--- src/rtl/fp_mult_param_pipe.sv ---
`default_nettype none
// ============================================================================
//  Module   : fp_mult_param_pipe
//  Brief    : 3-stage IEEE-754-style multiplier, flush-to-zero, RNE rounding.
//  Revision : 1.0
// ============================================================================
module fp_mult_param_pipe #(
   parameter  int EXP_W = 8,
   parameter  int MAN_W = 23,
   localparam int W     = 1 + EXP_W + MAN_W
) (
   input  logic         clk,
   input  logic         rst_n,
   input  logic         start,
   output logic         in_ready,
   input  logic [W-1:0] a,
   input  logic [W-1:0] b,
   output logic [W-1:0] result,
   output logic         done,
   input  logic         out_ready,
   output logic         overflow,
   output logic         underflow,
   output logic         invalid
);

   localparam int                      c_pw       = 2 * MAN_W + 2;
   localparam logic signed [EXP_W+1:0] c_bias     = (EXP_W+2)'(2**(EXP_W-1) - 1);
   localparam logic signed [EXP_W+1:0] c_emax     = (EXP_W+2)'(2**EXP_W - 1);
   localparam logic signed [EXP_W+1:0] c_ezero    = '0;
   localparam logic [1:0]              c_cls_norm = 2'd0;
   localparam logic [1:0]              c_cls_zero = 2'd1;
   localparam logic [1:0]              c_cls_inf  = 2'd2;
   localparam logic [1:0]              c_cls_nan  = 2'd3;

   logic w_adv;
   assign w_adv    = out_ready | ~done;
   assign in_ready = w_adv;

   // ---------------- stage 1: unpack and classify ----------------
   logic [EXP_W-1:0] w_ea, w_eb;
   logic [MAN_W-1:0] w_fa, w_fb;
   logic             w_a_zero, w_b_zero, w_a_inf, w_b_inf, w_a_nan, w_b_nan;
   logic [1:0]       w_cls;

   assign w_ea     = a[W-2:MAN_W];
   assign w_eb     = b[W-2:MAN_W];
   assign w_fa     = a[MAN_W-1:0];
   assign w_fb     = b[MAN_W-1:0];
   assign w_a_zero = ~|w_ea;
   assign w_b_zero = ~|w_eb;
   assign w_a_nan  = (&w_ea) & (|w_fa);
   assign w_b_nan  = (&w_eb) & (|w_fb);
   assign w_a_inf  = (&w_ea) & ~(|w_fa);
   assign w_b_inf  = (&w_eb) & ~(|w_fb);

   always_comb begin
      w_cls = c_cls_norm;
      if (w_a_nan | w_b_nan | (w_a_inf & w_b_zero) | (w_a_zero & w_b_inf))
         w_cls = c_cls_nan;
      else if (w_a_inf | w_b_inf)
         w_cls = c_cls_inf;
      else if (w_a_zero | w_b_zero)
         w_cls = c_cls_zero;
   end

   logic             r1_valid, r1_sign;
   logic [1:0]       r1_cls;
   logic [EXP_W-1:0] r1_ea, r1_eb;
   logic [MAN_W:0]   r1_ma, r1_mb;

   always_ff @(posedge clk) begin
      if (!rst_n) begin
         r1_valid <= 1'b0;
      end else if (w_adv) begin
         r1_valid <= start;
         r1_sign  <= a[W-1] ^ b[W-1];
         r1_cls   <= w_cls;
         r1_ea    <= w_ea;
         r1_eb    <= w_eb;
         r1_ma    <= {1'b1, w_fa};
         r1_mb    <= {1'b1, w_fb};
      end
   end

   // ---------------- stage 2: mantissa multiply, exponent sum ----------------
   logic [c_pw-1:0]         w_prod;
   logic signed [EXP_W+1:0] w_esum;

   assign w_prod = {{(MAN_W+1){1'b0}}, r1_ma} * {{(MAN_W+1){1'b0}}, r1_mb};
   assign w_esum = $signed({2'b00, r1_ea}) + $signed({2'b00, r1_eb}) - c_bias;

   logic                    r2_valid, r2_sign;
   logic [1:0]              r2_cls;
   logic [c_pw-1:0]         r2_prod;
   logic signed [EXP_W+1:0] r2_exp;

   always_ff @(posedge clk) begin
      if (!rst_n) begin
         r2_valid <= 1'b0;
      end else if (w_adv) begin
         r2_valid <= r1_valid;
         r2_sign  <= r1_sign;
         r2_cls   <= r1_cls;
         r2_prod  <= w_prod;
         r2_exp   <= w_esum;
      end
   end

   // ---------------- stage 3: normalise, round, pack ----------------
   logic                    w_norm, w_guard, w_round, w_sticky, w_up, w_carry;
   logic [MAN_W:0]          w_mant;
   logic [MAN_W+1:0]        w_mant_r;
   logic [MAN_W-1:0]        w_frac;
   logic signed [EXP_W+1:0] w_e1, w_efin;

   assign w_norm   = r2_prod[c_pw-1];
   assign w_mant   = w_norm ? r2_prod[c_pw-1:MAN_W+1] : r2_prod[c_pw-2:MAN_W];
   assign w_guard  = w_norm ? r2_prod[MAN_W]   : r2_prod[MAN_W-1];
   assign w_round  = w_norm ? r2_prod[MAN_W-1] : r2_prod[MAN_W-2];
   assign w_sticky = w_norm ? |r2_prod[MAN_W-2:0] : |r2_prod[MAN_W-3:0];
   // Round half to even: ties go up only when the kept LSB is odd.
   assign w_up     = w_guard & (w_round | w_sticky | w_mant[0]);
   assign w_mant_r = {1'b0, w_mant} + {{(MAN_W+1){1'b0}}, w_up};
   assign w_carry  = w_mant_r[MAN_W+1];
   assign w_frac   = w_carry ? w_mant_r[MAN_W:1] : w_mant_r[MAN_W-1:0];
   assign w_e1     = r2_exp + $signed({{(EXP_W+1){1'b0}}, w_norm});
   assign w_efin   = w_e1 + $signed({{(EXP_W+1){1'b0}}, w_carry});

   logic [W-1:0] w_res;
   logic         w_ovf, w_unf, w_inv;

   always_comb begin
      w_res = '0;
      w_ovf = 1'b0;
      w_unf = 1'b0;
      w_inv = 1'b0;
      case (r2_cls)
         c_cls_nan: begin
            w_res = {1'b0, {EXP_W{1'b1}}, 1'b1, {(MAN_W-1){1'b0}}};
            w_inv = 1'b1;
         end
         c_cls_inf:  w_res = {r2_sign, {EXP_W{1'b1}}, {MAN_W{1'b0}}};
         c_cls_zero: w_res = {r2_sign, {(W-1){1'b0}}};
         default: begin
            if (w_efin >= c_emax) begin
               w_res = {r2_sign, {EXP_W{1'b1}}, {MAN_W{1'b0}}};
               w_ovf = 1'b1;
            end else if (w_efin <= c_ezero) begin
               w_res = {r2_sign, {(W-1){1'b0}}};
               w_unf = 1'b1;
            end else begin
               w_res = {r2_sign, w_efin[EXP_W-1:0], w_frac};
            end
         end
      endcase
   end

   logic [W-1:0] r_result;
   logic         r_done, r_ovf, r_unf, r_inv;

   always_ff @(posedge clk) begin
      if (!rst_n) begin
         r_result <= '0;
         r_done   <= 1'b0;
         r_ovf    <= 1'b0;
         r_unf    <= 1'b0;
         r_inv    <= 1'b0;
      end else if (w_adv) begin
         r_done <= r2_valid;
         r_ovf  <= r2_valid & w_ovf;
         r_unf  <= r2_valid & w_unf;
         r_inv  <= r2_valid & w_inv;
         if (r2_valid)
            r_result <= w_res;
      end
   end

   assign result    = r_result;
   assign done      = r_done;
   assign overflow  = r_ovf;
   assign underflow = r_unf;
   assign invalid   = r_inv;

endmodule
`default_nettype wire

--- config.mk ---
export PLATFORM = ihp-sg13g2
export DESIGN_NAME = fp_mult_param_pipe
export DESIGN_NICKNAME = d
export VERILOG_FILES = /design/src/rtl/fp_mult_param_pipe.sv
export SDC_FILE = /design/constraint.sdc
export NUM_CORES = 2
export LEC_CHECK = 0
export BUFFER_PORTS_ARGS = -buffer_cell sg13g2_buf_2
export CAP_MARGIN = 10
export CORE_ASPECT_RATIO = 1.2
export CORE_MARGIN = 20
export CORE_UTILIZATION = 55
export CTS_CLUSTER_SIZE = 8
export DETAILED_ROUTE_END_ITERATION = 8
export PLACE_DENSITY = 0.74
export SLEW_MARGIN = 20
export SYNTH_ARGS = -nofsm -noshare
export SYNTH_HDL_FRONTEND = slang
export SYNTH_SLANG_ARGS = --single-unit
--- constraint.sdc ---
create_clock -name clk -period 3.7 [get_ports clk]
set_clock_uncertainty 0.15 [all_clocks]
set_input_delay 0.925 -clock clk [delete_from_list [all_inputs] [get_ports clk]]
set_output_delay 0.925 -clock clk [all_outputs]
set_load 0.005 [all_outputs]
--- ihp-sg13g2_excerpts/config.mk ---
# From ihp-sg13g2/config.mk (excerpt)
# A value set with ?= is a default, which the design's own settings replace.
export DONT_USE_CELLS += \
sg13g2_lgcp_1 \
sg13g2_sighold \
sg13g2_slgcp_1 \
sg13g2_dfrbp_2
export MIN_ROUTING_LAYER    ?= Metal2
export MAX_ROUTING_LAYER    ?= Metal5
--- ihp-sg13g2_excerpts/tech.lef ---
# From ihp-sg13g2/lef/sg13g2_tech.lef (excerpt)
LAYER Metal1
  TYPE ROUTING ;
  DIRECTION HORIZONTAL ;
  PITCH 0.42 ;
  WIDTH 0.16 ;
END Metal1
LAYER Metal2
  TYPE ROUTING ;
  DIRECTION VERTICAL ;
  PITCH 0.48 ;
  WIDTH 0.20 ;
END Metal2
LAYER Metal3
  TYPE ROUTING ;
  DIRECTION HORIZONTAL ;
  PITCH 0.42 ;
  WIDTH 0.20 ;
END Metal3
LAYER Metal4
  TYPE ROUTING ;
  DIRECTION VERTICAL ;
  PITCH 0.48 ;
  WIDTH 0.20 ;
END Metal4
LAYER Metal5
  TYPE ROUTING ;
  DIRECTION HORIZONTAL ;
  PITCH 0.42 ;
  WIDTH 0.20 ;
END Metal5
# From ihp-sg13g2/lef/sg13g2_stdcell.lef (excerpt)
SITE CoreSite
  CLASS CORE ;
  SIZE 0.48 BY 3.78 ;
END CoreSite
--- ihp-sg13g2_excerpts/setRC.tcl ---
# From ihp-sg13g2/setRC.tcl (excerpt)
# Resistance in kohm and capacitance in pF, per um of wire. Final timing uses extracted values instead.
set_layer_rc -layer Metal2 -resistance 2.53519E-03 -capacitance 1.69121E-04
set_layer_rc -layer Metal3 -resistance 1.54329E-03 -capacitance 1.82832E-04
set_layer_rc -layer Metal4 -resistance 6.31424E-04 -capacitance 1.66454E-04
set_layer_rc -layer Metal5 -resistance 6.84051E-04 -capacitance 8.57431E-05
set_wire_rc -signal -resistance 2.07259E-03 -capacitance 1.73072E-04
set_wire_rc -clock -resistance 2.48603E-03 -capacitance 1.44812E-04
--- ihp-sg13g2_excerpts/cells.lib ---
/* An excerpt, not the whole library; the values are those that the flow read. Cells: for some kinds
   of gate, the type with the most instances after synthesis. It also covers part of the worst setup
   path after layout. Delay tables are given for some arcs of that path. Of an arc's conditions,
   only those that set its delay on the path are kept. The other tables are samples, cut to their
   first index points. Other cells, attributes and tables are omitted. */
/* ihp-sg13g2/lib/sg13g2_stdcell_typ_1p20V_25C.lib */
library (sg13g2_stdcell_typ_1p20V_25C) {
  delay_model : table_lookup;
  capacitive_load_unit (1,pf);
  leakage_power_unit : "1pW";
  time_unit : "1ns";
  voltage_unit : "1V";
  nom_temperature : 25;
  nom_voltage : 1.2;
  operating_conditions (sg13g2_stdcell_typ_1p20V_25C) {
    process : 1;
    temperature : 25;
    voltage : 1.2;
  }
  power_lut_template (POWER_7x7ds1) {
    variable_1 : input_transition_time;
    variable_2 : total_output_net_capacitance;
  }
  lu_table_template (TIMING_DELAY_7x7ds1) {
    variable_1 : input_net_transition;
    variable_2 : total_output_net_capacitance;
  }
  cell (sg13g2_dfrbpq_2) {
    area : 50.8032;
    pin (Q) {
      direction : "output";
      function : "IQ";
      max_capacitance : 0.6;
      timing () {
        related_pin : "CLK";
        timing_sense : non_unate;
        timing_type : rising_edge;
        cell_rise (TIMING_DELAY_7x7ds1) {
          index_1 ("0.0186, 0.0966, 0.174, 0.3294, 0.6408, 1.263, 2.5074");
          index_2 ("0.001, 0.0468, 0.078, 0.1296, 0.216, 0.36, 0.6");
          values ( \
            "0.167479, 0.239245, 0.282804, 0.354412, 0.474129, 0.673521, 1.006", \
            "0.205028, 0.276785, 0.320311, 0.392013, 0.511729, 0.711206, 1.04357", \
            "0.230715, 0.302456, 0.345941, 0.417511, 0.537241, 0.736556, 1.0695", \
            "0.269105, 0.340814, 0.384362, 0.455974, 0.575667, 0.774967, 1.10725", \
            "0.3243, 0.396061, 0.439583, 0.511148, 0.630938, 0.830225, 1.16242", \
            "0.400433, 0.47233, 0.515871, 0.587529, 0.707205, 0.906748, 1.23883", \
            "0.502744, 0.575123, 0.618683, 0.690349, 0.810033, 1.00941, 1.34157" \
          );
        }
      }
    }
    pin (CLK) {
      direction : "input";
      capacitance : 0.00277906;
      rise_capacitance : 0.00297907;
      fall_capacitance : 0.00254571;
    }
    pin (D) {
      direction : "input";
      capacitance : 0.00142328;
      rise_capacitance : 0.00141333;
      fall_capacitance : 0.00143324;
    }
    pin (RESET_B) {
      direction : "input";
      capacitance : 0.00513072;
      rise_capacitance : 0.00514108;
      fall_capacitance : 0.00512209;
    }
    ff (IQ,IQN) {
      clear : "RESET_B'";
      clocked_on : "CLK";
      next_state : "D";
    }
  }
  cell (sg13g2_nand2_1) {
    area : 7.2576;
    cell_leakage_power : 81.2456;
    pin (Y) {
      direction : "output";
      function : "!(A*B)";
      max_capacitance : 0.3;
      internal_power () {
        related_pin : "B";
        rise_power (POWER_7x7ds1) {
          index_1 ("0.0186, 0.0966");
          index_2 ("0.001, 0.0234");
          values ( \
            "0.00191815, 0.00206323", \
            "0.00176814, 0.00192937" \
          );
        }
      }
    }
    pin (A) {
      direction : "input";
      capacitance : 0.00288593;
      rise_capacitance : 0.00292764;
      fall_capacitance : 0.00284422;
    }
    pin (B) {
      direction : "input";
      capacitance : 0.00297812;
      rise_capacitance : 0.00309603;
      fall_capacitance : 0.0028602;
    }
  }
  cell (sg13g2_o21ai_1) {
    area : 9.072;
    cell_leakage_power : 126.64;
    pin (Y) {
      direction : "output";
      function : "!((A1+A2)*B1)";
      max_capacitance : 0.3;
      timing () {
        related_pin : "A2";
        timing_sense : negative_unate;
        timing_type : combinational;
        cell_rise (TIMING_DELAY_7x7ds1) {
          index_1 ("0.0186, 0.0966, 0.174, 0.3294, 0.6408, 1.263, 2.5074");
          index_2 ("0.001, 0.0234, 0.039, 0.0648, 0.108, 0.18, 0.3");
          values ( \
            "0.0584838, 0.216364, 0.323736, 0.501108, 0.797254, 1.29094, 2.11355", \
            "0.0878974, 0.251992, 0.359716, 0.537206, 0.834034, 1.32767, 2.1505", \
            "0.108542, 0.286795, 0.394957, 0.572486, 0.869307, 1.3633, 2.186", \
            "0.138326, 0.351492, 0.466028, 0.646014, 0.942668, 1.43697, 2.25916", \
            "0.182284, 0.454787, 0.590403, 0.787454, 1.09313, 1.58775, 2.4096", \
            "0.246029, 0.602823, 0.773941, 1.01491, 1.36082, 1.8818, 2.7062", \
            "0.341258, 0.812032, 1.03885, 1.34698, 1.78162, 2.39048, 3.28783" \
          );
        }
      }
    }
    pin (A1) {
      direction : "input";
      capacitance : 0.00337155;
      rise_capacitance : 0.00346418;
      fall_capacitance : 0.00327892;
    }
    pin (A2) {
      direction : "input";
      capacitance : 0.0033406;
      rise_capacitance : 0.00352754;
      fall_capacitance : 0.00315366;
    }
    pin (B1) {
      direction : "input";
      capacitance : 0.00320963;
      rise_capacitance : 0.00329962;
      fall_capacitance : 0.00311964;
    }
  }
  cell (sg13g2_xnor2_1) {
    area : 14.5152;
    cell_leakage_power : 194.767;
    pin (Y) {
      direction : "output";
      function : "!(A^B)";
      max_capacitance : 0.3;
      internal_power () {
        related_pin : "B";
        rise_power (POWER_7x7ds1) {
          index_1 ("0.0186, 0.0966");
          index_2 ("0.001, 0.0234");
          values ( \
            "0.00795466, 0.0079216", \
            "0.00761747, 0.00777512" \
          );
        }
      }
    }
    pin (A) {
      direction : "input";
      capacitance : 0.00562179;
      rise_capacitance : 0.00565498;
      fall_capacitance : 0.0055886;
    }
    pin (B) {
      direction : "input";
      capacitance : 0.00508831;
      rise_capacitance : 0.00510961;
      fall_capacitance : 0.00506701;
    }
  }
  cell (sg13g2_xor2_1) {
    area : 14.5152;
    pin (X) {
      direction : "output";
      function : "(A^B)";
      max_capacitance : 0.3;
      timing () {
        related_pin : "B";
        timing_sense : positive_unate;
        timing_type : combinational;
        when : "!A";
        cell_fall (TIMING_DELAY_7x7ds1) {
          index_1 ("0.0186, 0.0966, 0.174, 0.3294, 0.6408, 1.263, 2.5074");
          index_2 ("0.001, 0.0234, 0.039, 0.0648, 0.108, 0.18, 0.3");
          values ( \
            "0.0809645, 0.141876, 0.177067, 0.234528, 0.330408, 0.490294, 0.756544", \
            "0.112178, 0.174534, 0.210026, 0.267472, 0.363279, 0.522967, 0.78912", \
            "0.133433, 0.197358, 0.233275, 0.290774, 0.386687, 0.546587, 0.812502", \
            "0.163567, 0.230612, 0.266597, 0.324382, 0.420676, 0.5805, 0.846538", \
            "0.203263, 0.277128, 0.313833, 0.37142, 0.467291, 0.6271, 0.893498", \
            "0.253888, 0.337879, 0.376417, 0.43392, 0.530161, 0.689753, 0.955462", \
            "0.313236, 0.417072, 0.460775, 0.52154, 0.618794, 0.779204, 1.04564" \
          );
        }
      }
    }
    pin (A) {
      direction : "input";
      capacitance : 0.00574527;
      rise_capacitance : 0.00581365;
      fall_capacitance : 0.00567688;
    }
    pin (B) {
      direction : "input";
      capacitance : 0.00513561;
      rise_capacitance : 0.00521677;
      fall_capacitance : 0.00505445;
    }
  }
}
# Cells and area after synthesis, for the excerpt's cell types
# synth_cells_by_type
cell_type	count	total_area_um2
nand2_1	938	6807.6
xnor2_1	746	10828.3
o21ai_1	615	5579.3
xor2_1	275	3991.7
other types (33)	3467	41777.8
total	6041	68984.7

# Slew, load and delay along the final worst setup path
# Extracted parasitics: loads include the wires, and delays are computed at the effective capacitance, not at the whole load.
# layout_launch
kind	flip-flop to flip-flop
launch_clock_arrival_ns	0.2985
# layout_arcs
cell_type	pins	edge_in_out	input_wire_delay_ns	input_slew_ns	output_load_pF	arc_delay_ns	t_out_ns
dfrbpq_2	CLK -> Q	rise -> rise	0.0000	0.0206	0.0489	0.2424	0.5409
buf_2	A -> X	rise -> rise	0.0008	0.1064	0.0126	0.1145	0.6562
buf_8	A -> X	rise -> rise	0.0002	0.0393	0.0446	0.0826	0.7391
nand4_1	A -> Y	rise -> fall	0.0003	0.0350	0.0045	0.0907	0.8301
o21ai_1	B1 -> Y	fall -> rise	0.0000	0.0874	0.0153	0.1079	0.9380
xor2_1	A -> X	rise -> rise	0.0001	0.1816	0.0084	0.1794	1.1174
xnor2_1	B -> Y	rise -> rise	0.0001	0.1057	0.0164	0.1759	1.2934
nand3_1	A -> Y	rise -> fall	0.0002	0.1663	0.0103	0.1523	1.4460
buf_1	A -> X	fall -> fall	0.0000	0.1246	0.0073	0.1087	1.5547
a21oi_2	A1 -> Y	fall -> rise	0.0001	0.0346	0.0166	0.0946	1.6494
xnor2_1	B -> Y	rise -> rise	0.0002	0.1044	0.0200	0.1975	1.8472
xnor2_1	B -> Y	rise -> rise	0.0004	0.1932	0.0105	0.1650	2.0127
(+11 left out)	-	-	-	-	-	-	-
a21o_1	A2 -> X	fall -> fall	0.0003	0.0590	0.0110	0.1457	3.6272
buf_8	A -> X	fall -> fall	0.0001	0.0498	0.0402	0.0911	3.7184
a221oi_1	B1 -> Y	fall -> rise	0.0023	0.0307	0.0080	0.1628	3.8836
buf_4	A -> X	rise -> rise	0.0001	0.1641	0.0221	0.1562	4.0399
nand2b_2	A_N -> Y	rise -> rise	0.0002	0.0441	0.0109	0.0956	4.1358
nand3_1	A -> Y	rise -> fall	0.0000	0.0397	0.0036	0.0670	4.2028
a21o_1	A2 -> X	fall -> fall	0.0000	0.0680	0.0107	0.1483	4.3512
a22oi_1	A2 -> Y	fall -> rise	0.0001	0.0488	0.0120	0.1381	4.4894
buf_1	A -> X	rise -> rise	0.0001	0.1361	0.0090	0.1172	4.6068
o21ai_1	A1 -> Y	rise -> fall	0.0001	0.0483	0.0115	0.1025	4.7094
xor2_1	B -> X	fall -> fall	0.0003	0.0850	0.0038	0.1154	4.8250
o21ai_1	A2 -> Y	fall -> rise	0.0000	0.0649	0.0034	0.0929	4.9180
# layout_capture
t_arrival_ns	4.9180
required_time_ns	3.7412
setup_slack_ns	-1.1768

==> summary.txt <==
Outcome
  – Run status: finished with violations
  – Failing checks: max-fanout violations, negative setup slack

Floorplanning
  – Die area: 155000 um2
  – Tapcell count: 0
  – DIE WIDTH: 363 um
  – Std-Cell Rows: 101
  – Initial Util: 55.9%
  – Core area: 123000 um2
  – IO Pins: 105
  – Die H: 428 um

Global route
  – Metal2 usage: 39.3%
  – GR Metal4 Demand/Resource: 2.31%
  – GR Layer Usage Metal3: 21.6%
  – First-pass GRT wire length: 290000 um
  – Grt peak-use layer: Metal2
  – Grt total ovfl: 0
  – Initial antenna violation count: 0
  – Vias in the first global route: 44800
  – Largest net degree at the start of global routing: 17
  – Tot GR Track Use: 15.3%

Synthesis
  – Synth warn: 1
  – #FFs+latches synth: 164
  – Cell area after synthesis: 69000 um2
  – Post-Syn Area per Cell: 11.4 um2
  – Post-Synthesis Cells: 6041
  – Ys flop type: dfrbpq_1
  – Post-synthesis sequential area ratio: 11.6%
  – Post-synthesis cell type count: 37

Placed design
  – Placed cell areas: 83300 um2
  – Post-DP HPWL: 152000 um
  – IO buf count: 104
  – Gp weighted congestion: 0.531

Clocking
  – # hold bufs at CTS: 0
  – Clock network latency to the later pin of the worst-skew pair: 320 ps
  – Clk root buf: buf_16
  – Clk sink count: 164
  – Max H-tree Level: 5
  – Clock Tree Buf Depth: 3
  – CTS tree: built
  – Clk pin slew, worst setup/hold paths: 20 ps
  – TritonCTS buffer count: 49

Detailed routing
  – Initial DRC Count: 4175
  – 1st-pass router iterations: 5
  – Residual DRC count: 0
  – DRT antenna net count: 0
  – DRT Metal2 WL: 91800 um
  – Metal4 wire length: 25300 um
  – WL/cell: 22.8 um
  – Via density: 6.01
  – DR vias: 50400
  – Total Wirelength: 191000 um
  – Routed wl Metal3: 73900 um

Cells and area
  – Most common cell after layout, fill and taps aside: buf_1
  – Area growth syn-to-layout: 28.9%
  – Layout net count: 8446
  – Finished Cell Area: 88900 um2
  – Share of post-route cells with drive strength above 1: 9.37%
  – Fillcell total: 6038
  – Most frequent cells in the layout: buf_1 (2200), nand2_1 (913), xnor2_1 (746), o21ai_1 (615), nor2_1 (413)

STA
  – Max-fanout violation count: 1
  – Final worst slack: -1180 ps
  – Total negative slack: -25090 ps
  – Period utilisation layout: 132%
  – Relative slew slack: 76.2%
  – Slew Limit Fails: 0
  – Max Clk Rate: 205 MHz
  – RSZ-0062 raised after global routing: true
  – Final Hold Vio Count: 0
  – Slew @ Worst Pin: 597 ps
  – # setup viols final: 34
  – Final min period: 4880 ps

Critical path
  – CP Class: flip-flop to flip-flop
  – Crit-path slowest cell: dfrbpq_2
  – Crit. End Element: flip-flop
  – CP arrival: 4920 ps
  – Critical Path Fanout Max: 7
  – Largest stage delay, worst path: 240 ps
  – CP Launch Type: flip-flop
  – Most used cell, CP: o21ai_1
  – Worst endpoint required time: 3740 ps

Job
  – Max_cap viols: 0

Worst hold path
  – Worst min-delay path class: flip-flop to flip-flop
==> state kept, by name, summed over array words and instances, names as in the netlist <==
register,flops
r2_prod,48
result,32
r1_ma,23
r1_mb,23
r2_exp,10
r1_ea,8
r1_eb,8
r1_cls,2
r2_cls,2
done,1
invalid,1
overflow,1
r1_sign,1
r1_valid,1
r2_sign,1
r2_valid,1
underflow,1
==> final timing paths <==
check	startpoint	endpoint	slack, ps	cells after the start
min reg2reg	r2_prod[4]$_DFFE_PP_	r2_prod[4]$_DFFE_PP_	130	2
max	r1_ma[3]$_DFFE_PP_	r2_prod[46]$_DFFE_PP_	-1180	34
max reg2reg	r1_ma[3]$_DFFE_PP_	r2_prod[46]$_DFFE_PP_	-1180	34
min	r2_prod[4]$_DFFE_PP_	r2_prod[4]$_DFFE_PP_	130	2
==> area by class of cell <==
| type | instances | area [um2] | share of cell area (%) |
|---|---|---|---|
| Sequential cell | 164 | 8060 | 9.06 |
| Clock buffer | 49 | 2220 | 2.50 |
| Clock inverter | 4 | 21.8 | 0.0245 |
| Timing Repair Buffer | 2779 | 23500 | 26.4 |
| Multi-Input combinational cell | 5083 | 53200 | 59.8 |
| Antenna cell | 1 | 5.44 | 0.00612 |
| Tie cell | 164 | 1190 | 1.34 |
| Inverter | 137 | 757 | 0.851 |
==> critical path: cells and delay by family, from the launching register on <==
family                 cells  cell delay [ps]
flip-flops                 1              240
multiplexers               1              120
AND/OR/NAND/NOR            8             1020
XOR/XNOR                   5              850
AO/OA/AOI/OAI             12             1520
buffers and inverters      8              860
==> synth_stat cells, types with 12 or more instances <==
master	count	share of area, %
and2_1	186	2.4
xnor2_1	746	16
a22oi_1	207	3.3
and4_1	20	0.42
xor2_1	275	5.8
nor2_1	434	4.6
nor4_1	60	0.95
nor2b_1	96	1.3
a21oi_1	371	4.9
nand2b_1	156	2.1
buf_8	89	3.0
or3_1	25	0.46
nand4_1	120	1.9
a221oi_1	71	1.5
nor3_1	87	1.1
buf_16	12	0.79
buf_4	102	2.1
dfrbpq_1	164	12
o21ai_1	615	8.1
nand2_2	15	0.24
nand3_1	139	1.8
inv_1	132	1.0
or2_1	143	1.9
a21o_1	150	2.8
nand3b_1	38	0.70
buf_2	108	1.4
mux2_1	123	3.2
buf_1	345	3.6
nand2_1	938	9.9
and3_1	49	0.90
==> cells by family (layout without fill, tap and decap cells) <==
family                    after synthesis  count (layout)  synth area share (%)
other                                   1             165                0.0105
AOI/OAI and AO/OA                    1417            1417                  20.5
and+or+nand+nor                      2521            2521                  30.9
muxes                                 124             124                  3.29
xor gates and xnor gates             1021            1021                  21.5
DFF                                   164             164                  11.6
buffers and inverters                 793            2969                  12.1
==> per-stage QoR <==
step	util [%]	setup WS [ps]	cells	hold WS, ps
finish	72.1	-1180	8381	128
global placement	67.5	-817	8010	122
floorplan	-	-260	6204	112
detailed placement	67.5	-1050	8013	126
CTS	71.3	-713	8305	131
global route	72.1	-1480	8380	153
==> routing by layer <==
layer | part of all wire, % | vias to the layer above
Metal4 | 13 | 56
Metal2 | 48 | 22100
Metal5 | 0.16 | -
Metal1 | - | 24800
Metal3 | 39 | 3358
==> timing repair <==
action / CTS / global route
endpoints found under the setup margin: 50 / 66
resized for setup: 134 / 93
setup buffers: 249 / 121
pin swaps: 219 / 182
Power is left out: the tool's default activity adds up to more than one toggle a clock period on the data nets, which glitch-free logic cannot reach.
